<file path="src/rtl/rvfi_ref_compare_shell.sv">
// In-order RVFI retirement buffer that steps a reference model one record at a time
// and compares each DUT retirement against the matching reference record, field by field.
module rvfi_ref_compare_shell #(
  parameter int NRET             = 1,
  parameter int XLEN             = 32,
  parameter int DEPTH            = 8,
  parameter int HALT_ON_MISMATCH = 1
) (
  input  logic                      clk_i,
  input  logic                      rst_i,
  input  logic [NRET-1:0]           dut_valid_i,
  input  logic [NRET*XLEN-1:0]      dut_pc_i,
  input  logic [NRET*32-1:0]        dut_insn_i,
  input  logic [NRET*5-1:0]         dut_rd_addr_i,
  input  logic [NRET*XLEN-1:0]      dut_rd_wdata_i,
  input  logic [NRET-1:0]           dut_trap_i,
  input  logic                      ref_valid_i,
  output logic                      ref_ready_o,
  input  logic [XLEN-1:0]           ref_pc_i,
  input  logic [31:0]               ref_insn_i,
  input  logic [4:0]                ref_rd_addr_i,
  input  logic [XLEN-1:0]           ref_rd_wdata_i,
  input  logic                      ref_trap_i,
  output logic                      cmp_valid_o,
  output logic                      mismatch_o,
  output logic [4:0]                mismatch_field_o,
  output logic [63:0]               cmp_order_o,
  output logic [31:0]               mismatch_cnt_o,
  output logic [$clog2(DEPTH):0]    fifo_count_o,
  output logic                      overflow_o,
  output logic                      halted_o
);

  localparam int AW = $clog2(DEPTH);
  localparam int CW = AW + 1;
  localparam logic [CW:0] DEPTH_L = (CW+1)'(DEPTH);

  typedef enum logic [1:0] {EMPTY, ACTIVE, HALTED} state_t;

  logic [XLEN-1:0] r_pcMem    [DEPTH];
  logic [31:0]     r_insnMem  [DEPTH];
  logic [4:0]      r_rdMem    [DEPTH];
  logic [XLEN-1:0] r_wdataMem [DEPTH];
  logic            r_trapMem  [DEPTH];

  state_t          r_state;
  logic [AW-1:0]   r_wptr, r_rptr;
  logic [CW-1:0]   r_count;
  logic [63:0]     r_order;
  logic            r_cmpValid, r_mismatch, r_overflow, r_halted;
  logic [4:0]      r_field;
  logic [31:0]     r_mismatchCnt;

  logic [CW:0]     w_npush, w_level;
  logic [CW-1:0]   w_countNext;
  logic            w_contig, w_accept, w_drop, w_pendingHalt, w_ready, w_pop;
  logic [4:0]      w_field;
  logic            w_mis;

  always_comb begin
    w_npush = '0;
    for (int i = 0; i < NRET; i++)
      w_npush = w_npush + (CW+1)'(dut_valid_i[i]);
    // Valid lanes form 2^k-1 exactly when adding one clears every set bit.
    w_contig = ((({1'b0, dut_valid_i}) + (NRET+1)'(1)) & {1'b0, dut_valid_i}) == '0;
    w_pendingHalt = (HALT_ON_MISMATCH != 0) && r_cmpValid && r_mismatch;
    w_ready = (r_count != '0) && !r_halted && !w_pendingHalt;
    w_pop   = ref_valid_i && w_ready;
    w_level = {1'b0, r_count} - (CW+1)'(w_pop) + w_npush;
    w_accept = (dut_valid_i != '0) && w_contig && (w_level <= DEPTH_L);
    w_drop   = (dut_valid_i != '0) && !w_accept;
    w_countNext = w_accept ? w_level[CW-1:0] : (r_count - CW'(w_pop));

    w_field = '0;
    w_field[0] = r_pcMem[r_rptr] != ref_pc_i;
    w_field[1] = r_insnMem[r_rptr] != ref_insn_i;
    w_field[2] = r_rdMem[r_rptr] != ref_rd_addr_i;
    w_field[3] = (r_rdMem[r_rptr] != 5'd0) && (ref_rd_addr_i != 5'd0) &&
                 (r_wdataMem[r_rptr] != ref_rd_wdata_i);
    w_field[4] = r_trapMem[r_rptr] != ref_trap_i;
    w_mis = |w_field;
  end

  assign ref_ready_o = w_ready;

  always_ff @(posedge clk_i) begin
    if (w_accept) begin
      for (int i = 0; i < NRET; i++) begin
        if (dut_valid_i[i]) begin
          r_pcMem[r_wptr + AW'(i)]    <= dut_pc_i[i*XLEN +: XLEN];
          r_insnMem[r_wptr + AW'(i)]  <= dut_insn_i[i*32 +: 32];
          r_rdMem[r_wptr + AW'(i)]    <= dut_rd_addr_i[i*5 +: 5];
          r_wdataMem[r_wptr + AW'(i)] <= dut_rd_wdata_i[i*XLEN +: XLEN];
          r_trapMem[r_wptr + AW'(i)]  <= dut_trap_i[i];
        end
      end
    end
  end

  // Control state, pointers, counters and registered compare results.
  always_ff @(posedge clk_i) begin
    if (rst_i) begin
      r_state       <= EMPTY;
      r_wptr        <= '0;
      r_rptr        <= '0;
      r_count       <= '0;
      r_order       <= '0;
      r_cmpValid    <= 1'b0;
      r_mismatch    <= 1'b0;
      r_field       <= '0;
      r_mismatchCnt <= '0;
      r_overflow    <= 1'b0;
      r_halted      <= 1'b0;
    end else begin
      r_cmpValid <= w_pop;
      if (w_accept) r_wptr <= r_wptr + w_npush[AW-1:0];
      if (w_drop)   r_overflow <= 1'b1;
      r_count <= w_countNext;
      if (w_pop) begin
        r_rptr      <= r_rptr + AW'(1);
        r_field     <= w_field;
        r_mismatch  <= w_mis;
        cmp_order_o <= r_order;
        r_order     <= r_order + 64'd1;
        if (w_mis && (r_mismatchCnt != '1))
          r_mismatchCnt <= r_mismatchCnt + 32'd1;
      end
      case (r_state)
        EMPTY:  if (w_countNext != '0) r_state <= ACTIVE;
        ACTIVE: begin
          if (w_pop && w_mis && (HALT_ON_MISMATCH != 0)) begin
            r_state  <= HALTED;
            r_halted <= 1'b1;
          end else if (w_countNext == '0) begin
            r_state <= EMPTY;
          end
        end
        default: r_state <= HALTED;
      endcase
    end
    if (rst_i) cmp_order_o <= '0;
  end

  assign cmp_valid_o      = r_cmpValid;
  assign mismatch_o       = r_mismatch;
  assign mismatch_field_o = r_field;
  assign mismatch_cnt_o   = r_mismatchCnt;
  assign fifo_count_o     = r_count;
  assign overflow_o       = r_overflow;
  assign halted_o         = r_halted;

endmodule
</file>
<file path="config.mk">
export PLATFORM = asap7
export DESIGN_NAME = rvfi_ref_compare_shell
export DESIGN_NICKNAME = d
export VERILOG_FILES = /design/src/rtl/rvfi_ref_compare_shell.sv
export SDC_FILE = /design/constraint.sdc
export NUM_CORES = 1
export LEC_CHECK = 0
export BUFFER_PORTS_ARGS = -buffer_cell BUFx2_ASAP7_75t_R
export CORE_AREA = 1 1 37.5 37.7
export CORNER = TC
export CTS_BUF_LIST = BUFx8_ASAP7_75t_R
export CTS_CLUSTER_DIAMETER = 30
export DETAILED_ROUTE_END_ITERATION = 8
export DIE_AREA = 0 0 38.5 38.7
export GPL_TIMING_DRIVEN = 1
export PLACE_DENSITY = 0.75
export SETUP_SLACK_MARGIN = 10.0
export SYNTH_ARGS = -nofsm -noshare
export SYNTH_HDL_FRONTEND = slang
export SYNTH_SLANG_ARGS = --single-unit
</file>
<file path="constraint.sdc">
# times in ps, capacitances in fF
create_clock -name clk_i -period 900 [get_ports clk_i]
set_clock_uncertainty 5 [all_clocks]
set_input_delay 45 -clock clk_i [delete_from_list [all_inputs] [get_ports clk_i]]
set_output_delay 45 -clock clk_i [all_outputs]
set_load 1 [all_outputs]
</file>
**After elaboration in Yosys (flattened, before gate mapping)**

Memory sizes are Yosys's and may differ from the RTL's. A register that Yosys moved wholly into a read port is not among the register bits.
Cells that the tools add are included.

- Multipliers: 0
- Order comparisons: 1
- Bitwise operators: 1
- Reduce and logical (&&, ||, !) cells: 25
- Muxes and demuxes: 18
- Shift-type cells: 0
- Add/subtract/negate cells: 8
- Div/mod/pow operators: 0
- Eq/ne operators: 9

Operator list:

| cell | number |
|---|---|
| $ne A32 B32 Y1 | 3 |
| $add A64 B1 Y64 const B | 1 |
| $add A32 B1 Y32 const B | 1 |
| $ne A32 B32 Y1 const B | 1 |
| $mux W3 | 10 |
| $logic_and A1 B1 Y1 | 11 |
| $reduce_bool A5 Y1 | 2 |
| $reduce_bool A4 Y1 | 2 |
| $mux W2 | 3 |
| $reduce_and A2 Y1 | 3 |
| $add A5 B1 Y5 | 1 |
| $le A5 B4 Y1 const B | 1 |
| $ne A5 B5 Y1 | 1 |
| $reduce_or A5 Y1 | 1 |
| $sub A4 B1 Y5 | 1 |
| $logic_not A2 Y1 | 2 |
| $logic_not A4 Y1 | 1 |
| $mux W4 | 1 |
| $pmux W2 S2 | 1 |
| $sub A4 B1 Y4 | 1 |
| $add A3 B1 Y3 | 1 |
| $add A3 B1 Y3 const B | 1 |
| $logic_not A1 Y1 | 3 |
| $mux W1 | 3 |
| 6 further kinds | 6 |

- RAM bits: 816
- Input bits: 208
- Memories: 5
- Bits in latches: 0
- ROM bits: 0
- Word-level logic and storage cells: 79
- Register bits after elaboration: 181

Memories:

| name | words | bits a word | read ports | clocked after Yosys merged registers in | write ports | line | text |
|---|---|---|---|---|---|---|---|
| r_insnMem | 8 | 32 | 1 | 1 | 1 | 41 | `logic [31:0] r_insnMem [DEPTH];` |
| r_pcMem | 8 | 32 | 1 | 1 | 1 | 40 | `logic [XLEN-1:0] r_pcMem [DEPTH];` |
| r_wdataMem | 8 | 32 | 1 | 1 | 1 | 43 | `logic [XLEN-1:0] r_wdataMem [DEPTH];` |
| r_rdMem | 8 | 5 | 1 | 1 | 1 | 42 | `logic [4:0] r_rdMem [DEPTH];` |
| r_trapMem | 8 | 1 | 1 | 1 | 1 | 44 | `logic r_trapMem [DEPTH];` |

**Longest topological paths before layout**

Gate-level depths: netlist of the first run.

- Depth in word-level cells: 13
- Mapped depth: 18
- Depth with buffers taken out: 14

**Least setup slack after synthesis of the first run**

No wires, ideal clock.

- Path kind: flip-flop to flip-flop
- From: reg r_count[2], in the netlist fifo_count_o[2]
- To: mem r_insnMem[0][0]
- Cell stages (with the launch flop): 19
- Arrival time: 571.3 ps
- Setup time: 5.8 ps
- Setup slack: 317.9 ps
- Data required time: 889.2 ps
- Cells stage by stage: DFFHQNx1 AND4x1 OR3x1 BUFx2 XNOR2x2 NAND2x1 FAx1 XNOR2x2 XNOR2x2 NOR2x1 AND2x2 OA211x2 BUFx2 AND4x1 BUFx2 BUFx2 BUFx2 NOR2x1 AO21x1

- Cells in the longest elaborated chain, start to end: 10

Ends and longest elaborated chain:

| item | line | text |
|---|---|---|
| from (decl) | 48 | `logic [CW-1:0] r_count;` |
| from (signal assigned) | 118 | `r_count <= w_countNext;` |
| $reduce_bool A4 Y1 | 67 | `w_ready = (r_count != '0) && !r_halted && !w_pendingHalt;` |
| $logic_and A1 B1 Y1 (2 in series) | 67 |  |
| $logic_and A1 B1 Y1 | 68 | `w_pop = ref_valid_i && w_ready;` |
| $sub A4 B1 Y5 (*) | 69 | `w_level = {1'b0, r_count} - (CW+1)'(w_pop) + w_npush;` |
| $add A5 B1 Y5 (*) | 69 |  |
| $le A5 B4 Y1 (*) | 70 | `w_accept = (dut_valid_i != '0) && w_contig && (w_level <= DEPTH_L);` |
| $logic_and A1 B1 Y1 (*) | 70 |  |
| $mux W1 (*) | 87 | `if (w_accept) begin` |
| $mux W1 (not written as such) (*) | 91 | `r_insnMem[r_wptr + AW'(i)] <= dut_insn_i[i*32 +: 32];` |
| to (decl) | 41 |  |

Every way passes the cells marked *; elsewhere a longest branch is shown, timed or not.

==> reports/results.ini, run 1 <==
[grt]
grt_max_degree=137
grt.overflow.total=0
grt_pass1_wl_um=22000
grt_pass1_vias=41100
grt_usage=0.114

[synth]
synthArstFlopShare=0
ys_ff_latch=1000
yosysMostFrequentCell=DFFHQNx1
synthFlopType=DFFHQNx1
synth.area.top_cells=DFFHQNx1 44%, AO21x1 11%, NOR2x1 11%, NAND2x1 7.8%, OA211x2 4.3%
yosysWarningCount=1
post-synth-top-area-cell=DFFHQNx1
synth_cells=5077
synth_top_area_frac=0.442
ys_top_cells_by_count=1000 x DFFHQNx1, 847 x AO21x1, 844 x NOR2x1, 591 x NAND2x1, 358 x BUFx2
avgSynthCellArea_um2=0.130
synth-seq-area-share=0.442
ys_types=37
synth_fp_nets=5286
netlist_area_um2=660

[layout]
syn2layout_area_growth_pct=11.0
fin_nets=5807
n_antenna_cell=0
drive_above_1_share=0.277
final_cells=6028

[cts]
cts.sinks=1000
clk_pin_slew_ps=16
hold_buffers=394
clock_latency_ps=106
numCtsBuffers=116
clockRootBuffer=BUFx8
clockBufferDepth=3
cts_tree=built
htree_num_levels=3
cts_setup_buffers=0
ctsResizeCount=0

[timing]
hold_violations=0
slew_headroom=-0.0162
grt_setup_unrepaired=no
final_max_slew_viol_count=8
setup_viol=0
fin_crit_sh=0.862
fin_hold_ws_ps=8.99
min_period_ps=776
tightestPinTransition_ps=325
setup_tns_ps=0
fmax_mhz=1290

[worst_setup_path]
path_max_fanout=71
required_ps=979
critPathLaunchType=flop
cp.arrival_ps=856
end_kind=flop
criticalPathCategory=flop to flop

[status]
outcome=finished, violations left
violations=slew limit

[die]
dieArea_um2=1490
row_count=135
start_util=0.497
ioPinCount=318
die_x_um=38.5
coreArea_um2=1330
die_h_um=38.7

[drt]
routed_wl_um=14500
post-route-drc-count=0
wl_per_cell_um=2.41
drt_iter0_markers=1255
vias_per_cell=7.57
firstDrtPassIters=4
postRouteAntennaNets=0
dr_total_vias=45700

[placed_design]
place_congestion=0.573
port_buffers=317
placed_cells=5421
dp_hpwl_um=8900

[pwr]
p_per_area_nw_per_um2=7770
vdd_ir_drop_max_uv=2690
power_w=0.00570
p_leak_nw=635

[job]
maxCapViolCount=0

[min_path]
hold_class=input pin to flop

report_power, final:
group	switching, W	internal [W]
Clock	0.000476	0.000572
Combinational	0.000899	0.00114
Sequential	0.000383	0.00222
Total	0.00176	0.00394
final timing paths:
kind / start / to / slack (ps) / depth (start not counted)
setup / recovery: flop / mismatch_cnt_o[24]$_SDFFE_PP0P_ / 124 / 12
hold / removal: dut_pc_i[8] / r_pcMem[3][8]$_DFFE_PP_ / 9 / 4
setup reg to reg: flop / mismatch_cnt_o[24]$_SDFFE_PP0P_ / 124 / 12
hold reg to reg: r_state[1]$_SDFFE_PP0P_ / r_state[1]$_SDFFE_PP0P_ / 53 / 1
routing by layer:
| metal | GRT usage | up-vias | routed length [µm] |
|---|---|---|---|
| M7 | 0 | - | 2 |
| M6 | 0 | 2 | 0 |
| M5 | 0.0224 | 2 | 396 |
| M4 | 0.0252 | 369 | 1580 |
| M3 | 0.228 | 2622 | 6830 |
| M2 | 0.282 | 24600 | 5700 |
| M1 | - | 18100 | - |
cells in the final DEF (no fill, tap or decap), drive strengths merged, types with 19 or more instances in the layout:
master	count
DFFHQN	1000
BUF	912
AO21	847
NOR2	844
NAND2	591
INV	387
OA211	245
OR3	116
XNOR2	107
OAI21	98
AND2	98
AO33	83
OR2	75
AND3	53
OR4	51
AOI21	31
AO221	30
AND4	23
OR5	19
critical path, cell delays in order (launching register included):
cell and delay [ps]:
DFFHQNx3 111, INVx4 83, BUFx24 60, NAND2x1 21, AO33x2 48, OR3x1 34, AOI22x1 16, AND5x1 46
AND4x1 41, AO31x2 38, AO21x1 89, OR2x2 47, AND3x1 25
flip-flops by register name, indices dropped and copies added (netlist names), named ones only:
name,flops
r_state,2
fifo_count_o,4
r_wdataMem,256
r_pcMem,256
halted_o,1
cmp_valid_o,1
r_trapMem,8
r_rdMem,40
r_insnMem,256
mismatch_cnt_o,32
r_order,64
r_wptr,3
cmp_order_o,64
mismatch_field_o,5
overflow_o,1
mismatch_o,1
r_rptr,3
metrics by stage:
step	area, µm²	utilization	worst slack (ps)
global placement	674	0.507	174
floorplan	660	-	318
detailed placement	674	0.507	170
finish	733	0.552	124
CTS	732	0.551	157
global route	733	0.552	121
logic make-up after synthesis:
logic type,after synthesis,synth area share
XOR/XNOR,117,0.0285
flip-flops,1000,0.442
adder cells (fa/ha/maj),1,0.000309
AO/OA/AOI/OAI,1383,0.214
buffers and inverters,688,0.0615
AND/OR/NAND/NOR,1888,0.254
area by class of cell:
cell class                 count  area, µm²
multi-input combinational   3389        328
inverter                     328       14.5
fill                        6682        596
tap                          338       9.86
clock buffer                 149       26.1
sequential                  1000        292
clock inverter                61       3.65
timing repair buffer         763       59.3
Note: power is estimated with default switching activity, not from simulation.
==> run 2: changes to the inputs <==
ABC_AREA = 1   (was unset)
CORE_AREA = 1 1 41.4 41.6   (was 1 1 37.5 37.7)
DIE_AREA = 0 0 42.4 42.6   (was 0 0 38.5 38.7)
==> run 2 against run 1 <==
Compared with the run above: the flow still finishes with violations (slew limit); area after synthesis up 23%; critical path depth up 6; clock power up 4%; sequential power down 3%; hold slack better by 3.9 ps; power up 15%; synthesized cell count up 31%; largest cell class unchanged.
==> reports/results.ini, run 2 <==
[timing]
fmax_mhz=1290  ; about the same
setup_viol=0  ; unchanged
hold_violations=0  ; unchanged
fin_hold_ws_ps=12.9  ; was 8.99 ps
final_max_slew_viol_count=4  ; was 8
slew_headroom=-0.00251  ; was -0.0162
min_period_ps=775  ; was 776 ps
tightestPinTransition_ps=321  ; was 325 ps
grt_setup_unrepaired=no  ; unchanged
setup_tns_ps=0  ; unchanged
fin_crit_sh=0.861  ; was 0.862

[layout]
syn2layout_area_growth_pct=8.03  ; was 11.0%
fin_nets=7360  ; was 5807
reg_top3=r_insnMem x256, r_pcMem x256, r_wdataMem x256  ; unchanged
layout_commonest_cell=NOR2x1  ; was DFFHQNx1
finalInstanceArea_um2=877  ; was 733 µm²
n_antenna_cell=0  ; unchanged
final_cell_mix=1388 x NOR2x1, 997 x DFFHQNx1, 924 x AO21x1  ; was 997 x DFFHQNx1, 847 x AO21x1, 844 x NOR2x1
drive_above_1_share=0.207  ; was 0.277

[drt]
wl_m4_um=1750  ; was 1580 µm
post-route-drc-count=0  ; unchanged
wl_per_cell_um=2.26  ; was 2.41 µm
m2_length_um=6800  ; was 5700 µm
dr_total_vias=56100  ; was 45700
wl_m3_um=8260  ; was 6830 µm
postRouteAntennaNets=0  ; unchanged
routed_wl_um=17200  ; was 14500 µm
firstDrtPassIters=4  ; unchanged
drt_iter0_markers=984  ; was 1255
vias_per_cell=7.36  ; was 7.57

[synth]
ys_types=37  ; unchanged
ys_top_cells_by_count=1388 x NOR2x1, 1000 x DFFHQNx1, 924 x AO21x1, 597 x INVx1, 567 x OAI21x1  ; was 1000 x DFFHQNx1, 847 x AO21x1, 844 x NOR2x1, 591 x NAND2x1, 358 x BUFx2
ys_ff_latch=1000  ; unchanged
yosysWarningCount=1  ; unchanged
synth_fp_nets=6844  ; was 5286
synth_cells=6635  ; was 5077
synthArstFlopShare=0  ; unchanged
netlist_area_um2=812  ; was 660 µm²
yosysMostFrequentCell=NOR2x1  ; was DFFHQNx1
synth-seq-area-share=0.359  ; was 0.442
synthFlopType=DFFHQNx1  ; unchanged
synth.area.top_cells=DFFHQNx1 36%, NOR2x1 15%, AO21x1 10%, OAI21x1 8.1%, AOI21x1 6.2%  ; was DFFHQNx1 44%, AO21x1 11%, NOR2x1 11%, NAND2x1 7.8%, OA211x2 4.3%
synth_top_area_frac=0.359  ; was 0.442
post-synth-top-area-cell=DFFHQNx1  ; unchanged
avgSynthCellArea_um2=0.122  ; was 0.130 µm²

[die]
die_h_um=42.6  ; was 38.7 µm
start_util=0.497  ; about the same
coreArea_um2=1630  ; was 1330 µm²
ioPinCount=318  ; unchanged
row_count=150  ; was 135
dieArea_um2=1810  ; was 1490 µm²
die_x_um=42.4  ; was 38.5 µm

[cts]
htree_num_levels=3  ; unchanged
numCtsBuffers=119  ; was 116
clockRootBuffer=BUFx8  ; unchanged
clk_pin_slew_ps=16  ; about the same
clockBufferDepth=3  ; unchanged
cts.sinks=1000  ; unchanged
clock_latency_ps=111  ; was 106 ps
cts_tree=built  ; unchanged

[grt]
grt_usage=0.113  ; was 0.114
grt_pass1_wl_um=26800  ; was 22000 µm
grt_max_degree=113  ; was 137
grt_pass1_vias=51800  ; was 41100
grt.overflow.total=0  ; unchanged

[placed_design]
place_congestion=0.567  ; was 0.573
port_buffers=317  ; unchanged
dpl-instance-area_um2=815  ; was 674 µm²
dp_hpwl_um=11100  ; was 8900 µm

[status]
outcome=finished, violations left  ; unchanged
violations=slew limit  ; unchanged

[worst_setup_path]
path_max_fanout=90  ; was 71
required_ps=979  ; about the same
criticalPathCategory=flop to flop  ; unchanged
critPathLaunchType=flop  ; unchanged
cp.arrival_ps=854  ; was 856 ps
end_kind=flop  ; unchanged
rr_worst_depth=18  ; was 12

[pwr]
p_per_area_nw_per_um2=7440  ; was 7770 nW/µm²
p_leak_nw=747  ; was 635 nW
vdd_ir_drop_max_uv=3480  ; was 2690 µV
power_w=0.00652  ; was 0.00570 W

[min_path]
hold_class=input pin to flop  ; unchanged
holdPathStages=4  ; unchanged

[job]
maxCapViolCount=0  ; unchanged

[run 2: stage by stage]
stage / utilization / instances / setup slack, ps
after CTS: 0.536 / 7624 / 169
final: 0.537 / 7625 / 125
after global placement: 0.499 / 6986 / 191
after global routing: 0.537 / 7625 / 99.4
after floorplan: - / 6635 / 378
after detailed placement: 0.499 / 6986 / 184
[run 2: logic make-up (layout without fill, tap and decap cells)]
| family | count (synthesis) | count (layout) | share of synthesized area |
|---|---|---|---|
| simple gates | 2366 | 2366 | 0.265 |
| compound gates | 2160 | 2160 | 0.276 |
| buf+inv | 1038 | 1652 | 0.0852 |
| flops | 1000 | 1000 | 0.359 |
| xor+xnor | 70 | 70 | 0.0138 |
| fa+ha+maj | 1 | 1 | 0.000251 |
[run 2: area by class of cell]
type	instances	area (µm²)
clock inverters	65	3.79
fillers	8345	757
flip-flops and latches	1000	292
multi-input cells	4597	451
repair buffers	832	65.9
clock buffers	154	26.9
well taps	376	11.0
inverters	601	26.6
[run 2: path summary, 6_finish.rpt]
check	start	endpoint	slack, ps
max	flop	mismatch_cnt_o[16]$_SDFFE_PP0P_	125
min reg2reg	mismatch_cnt_o[31]$_SDFFE_PP0P_	mismatch_cnt_o[31]$_SDFFE_PP0P_	48
max reg2reg	flop	mismatch_cnt_o[16]$_SDFFE_PP0P_	125
min	ref_trap_i	mismatch_field_o[4]$_SDFFE_PP0P_	13
[run 2: critical path: stages, from the launching register on]
cell and delay, ps:
DFFHQNx3 131, INVx8 71, BUFx6f 65, BUFx3 42
AO21x1 26, OA21x2 25, NAND2x1 15, AND2x2 24
AOI21x1 10, NAND2x1 14, NOR2x1 14, NAND2x1 29
INVx1 15, NAND2x1 16, OAI21x1 22, AOI21x1 63
BUFx3 56, NAND2x1 17, AOI21x1 13
[run 2: repair_timing]
| action | CTS | global route |
|---|---|---|
| hold buffers | 419 | 0 |
| setup buffers | 0 | 0 |
| resized for setup | 0 | 0 |
| endpoints found under the hold margin | 836 | 0 |
[run 2: per-layer routing]
metal	track usage	vias up	part of all wire
M7	0	-	0
M6	0	0	0.00017
M5	0.0205	6	0.023
M4	0.0277	363	0.10
M3	0.229	2780	0.48
M2	0.271	30500	0.40
M1	-	22500	-
[run 2: where the power goes]
| part | total [W] | internal [W] | switching (W) |
|---|---|---|---|
| sequential | 0.00253 | 0.00216 | 0.000370 |
| clock | 0.00109 | 0.000592 | 0.000493 |
| combinational | 0.00291 | 0.00134 | 0.00156 |
| total | 0.00652 | 0.00409 | 0.00243 |
==> run 3: changes to the inputs <==
clock period = 740 ps   (was 900 ps; I/O delays follow)
==> run 3 against run 2 <==
Compared with the run above: the flow still finishes with violations (slew limit); worst setup slack got worse by 110 ps; via count up 0.68%; non-clock buffer count increased by 60; die area unchanged; combinational power increased by 22%; global-route usage rose by 0.095 points; hold slack better by 1.5 ps; sequential share of layout area shrank 0.20 points; critical path type unchanged; first-iteration DRC count shrank 6.5%; highest routed layer is now M5; cell count up 0.73%.
==> reports/results.ini, run 3 (same netlist as run 2, synthesis figures left out) <==
[cts]
numCtsBuffers=120  ; was 119
clockRootBuffer=BUFx8  ; unchanged
cts_tree=built  ; unchanged
cts.sinks=1000  ; unchanged
ctsResizeCount=0  ; unchanged
cts_setup_buffers=0  ; unchanged
hold_buffers=456  ; was 419
htree_num_levels=3  ; unchanged
clk_pin_slew_ps=16  ; about the same
clock_latency_ps=105  ; was 111 ps
clockBufferDepth=3  ; unchanged

[timing]
fmax_mhz=1390  ; was 1290 MHz
tightestPinTransition_ps=350  ; was 321 ps
fin_hold_ws_ps=14.4  ; was 12.9 ps
grt_setup_unrepaired=no  ; unchanged
setup_ws_ps=18.6  ; was 125 ps
fin_crit_sh=0.975  ; was 0.861
slew_headroom=-0.0949  ; was -0.00251
hold_violations=0  ; unchanged
setup_tns_ps=0  ; unchanged
setup_viol=0  ; unchanged
min_period_ps=721  ; was 775 ps
final_max_slew_viol_count=26  ; was 4

[layout]
syn2layout_area_growth_pct=8.69  ; was 8.03%
n_fill_cell=8197  ; was 8345
layout_commonest_cell=NOR2x1  ; unchanged
reg_top3=r_insnMem x256, r_pcMem x256, r_wdataMem x256  ; unchanged
n_antenna_cell=0  ; unchanged
finalInstanceArea_um2=882  ; was 877 µm²
final_cell_mix=1388 x NOR2x1, 997 x DFFHQNx1, 924 x AO21x1  ; unchanged
drive_above_1_share=0.212  ; was 0.207
final_cells=7681  ; was 7625
fin_nets=7421  ; was 7360

[worst_setup_path]
cp_num_buf_inv=4  ; was 5
crit_slowest_cell=DFFHQNx3  ; unchanged
path_cells=INVx8 > BUFx6f > NOR2x1 > OAI21x1 > AOI21x1 > NOR2x1 > XOR2x2 > NOR2x1 > NAND2x1 > NOR2x1 > NAND2x1 > NOR2x1 > INVx1 > OAI21x1 > AOI21x1 > BUFx6f > NAND2x1 > AOI21x1  ; was INVx8 > BUFx6f > BUFx3 > AO21x1 > OA21x2 > NAND2x1 > AND2x2 > AOI21x1 > NAND2x1 > NOR2x1 > NAND2x1 > INVx1 > NAND2x1 > OAI21x1 > AOI21x1 > BUFx3 > NAND2x1 > AOI21x1
critical_path.top_delay_family=buffers and inverters  ; unchanged
end_kind=flop  ; unchanged
r2r_slack_ps=19  ; was 125 ps
critPathLaunchType=flop  ; unchanged
cp.arrival_ps=797  ; was 854 ps
critical-path-max-stage-delay_ps=101  ; was 131 ps
criticalPathCategory=flop to flop  ; unchanged
path_max_fanout=81  ; was 90
cpMostUsedCell=NOR2x1  ; was NAND2x1
required_ps=815  ; was 979 ps

[drt]
dr_total_vias=56500  ; was 56100
post-route-drc-count=0  ; unchanged
firstDrtPassIters=4  ; unchanged
vias_per_cell=7.36  ; about the same
drt_iter0_markers=920  ; was 984
postRouteAntennaNets=0  ; unchanged
routed_wl_um=17300  ; was 17200 µm
wl_per_cell_um=2.25  ; was 2.26 µm

[placed_design]
dp_hpwl_um=11300  ; was 11100 µm
dpl_worst_slack_ps=92.2  ; was 184 ps
placed_cells=7010  ; was 6986
place_congestion=0.559  ; was 0.567
dpl-instance-area_um2=819  ; was 815 µm²
port_buffers=317  ; unchanged

[pwr]
vdd_ir_drop_max_uv=3600  ; was 3480 µV
p_per_area_nw_per_um2=8990  ; was 7440 nW/µm²
p_leak_nw=756  ; was 747 nW

[die]
start_util=0.497  ; unchanged
die_x_um=42.4  ; unchanged
coreArea_um2=1630  ; unchanged
row_count=150  ; unchanged
ioPinCount=318  ; unchanged
die_h_um=42.6  ; unchanged
dieArea_um2=1810  ; unchanged

[job]
maxCapViolCount=0  ; unchanged

[grt]
grt.overflow.total=0  ; unchanged
grt_max_degree=107  ; was 113
grt_usage=0.114  ; was 0.113
grt_pass1_wl_um=27000  ; was 26800 µm
grt_pass1_vias=52100  ; was 51800

[status]
violations=slew limit  ; unchanged
outcome=finished, violations left  ; unchanged

[min_path]
hold_class=input pin to flop  ; unchanged

-- run 3: worst paths after layout --
| kind | start | end | cells past startpoint |
|---|---|---|---|
| hold reg to reg | mismatch_cnt_o[31]$_SDFFE_PP0P_ | mismatch_cnt_o[31]$_SDFFE_PP0P_ | 1 |
| setup / recovery | flop | mismatch_cnt_o[22]$_SDFFE_PP0P_ | 18 |
| hold / removal | dut_rd_wdata_i[17] | r_wdataMem[1][17]$_DFFE_PP_ | 5 |
| setup reg to reg | flop | mismatch_cnt_o[22]$_SDFFE_PP0P_ | 18 |
-- run 3: per-layer routing --
layer  routed length [µm]  global-route usage  share of wire  vias up
M2                   6800               0.273           0.39    30700
M6                      0                   0              0        0
M5                    419              0.0208          0.024        0
M1                      -                   -              -    22600
M3                   8300               0.233           0.48     2821
M4                   1740              0.0259           0.10      359
M7                      0                   0              0        -
-- run 3: report_power, final --
part           switching, W  leakage [nW]  internal [W]
Clock              0.000594          38.5      0.000701
Combinational       0.00191           495       0.00165
Sequential         0.000443           223       0.00263
Total               0.00295           756       0.00498
-- run 3: worst min-delay path: stages --
cell    delay, ps
BUFx2          15
BUFx2          18
BUFx2          18
BUFx2          25
AO21x1         24
-- run 3: per-stage QoR --
stage / utilization / total power [W]
6_report: 0.540 / 0.00793
5_1_grt: 0.540 / 0.00821
4_1_cts: 0.540 / 0.00793
3_5_place_dp: 0.501 / 0.00655
3_3_place_gp: 0.501 / 0.00651
2_1_floorplan: - / 0.00619
-- run 3: area by class of cell --
class	count	area [µm²]	area share
multi-input cells	4597	451	0.511
flip-flops and latches	1000	292	0.331
repair buffers	892	72.0	0.0816
inverters	601	26.6	0.0302
clock buffers	150	26.2	0.0297
well taps	376	11.0	0.0124
clock inverters	65	3.85	0.00436
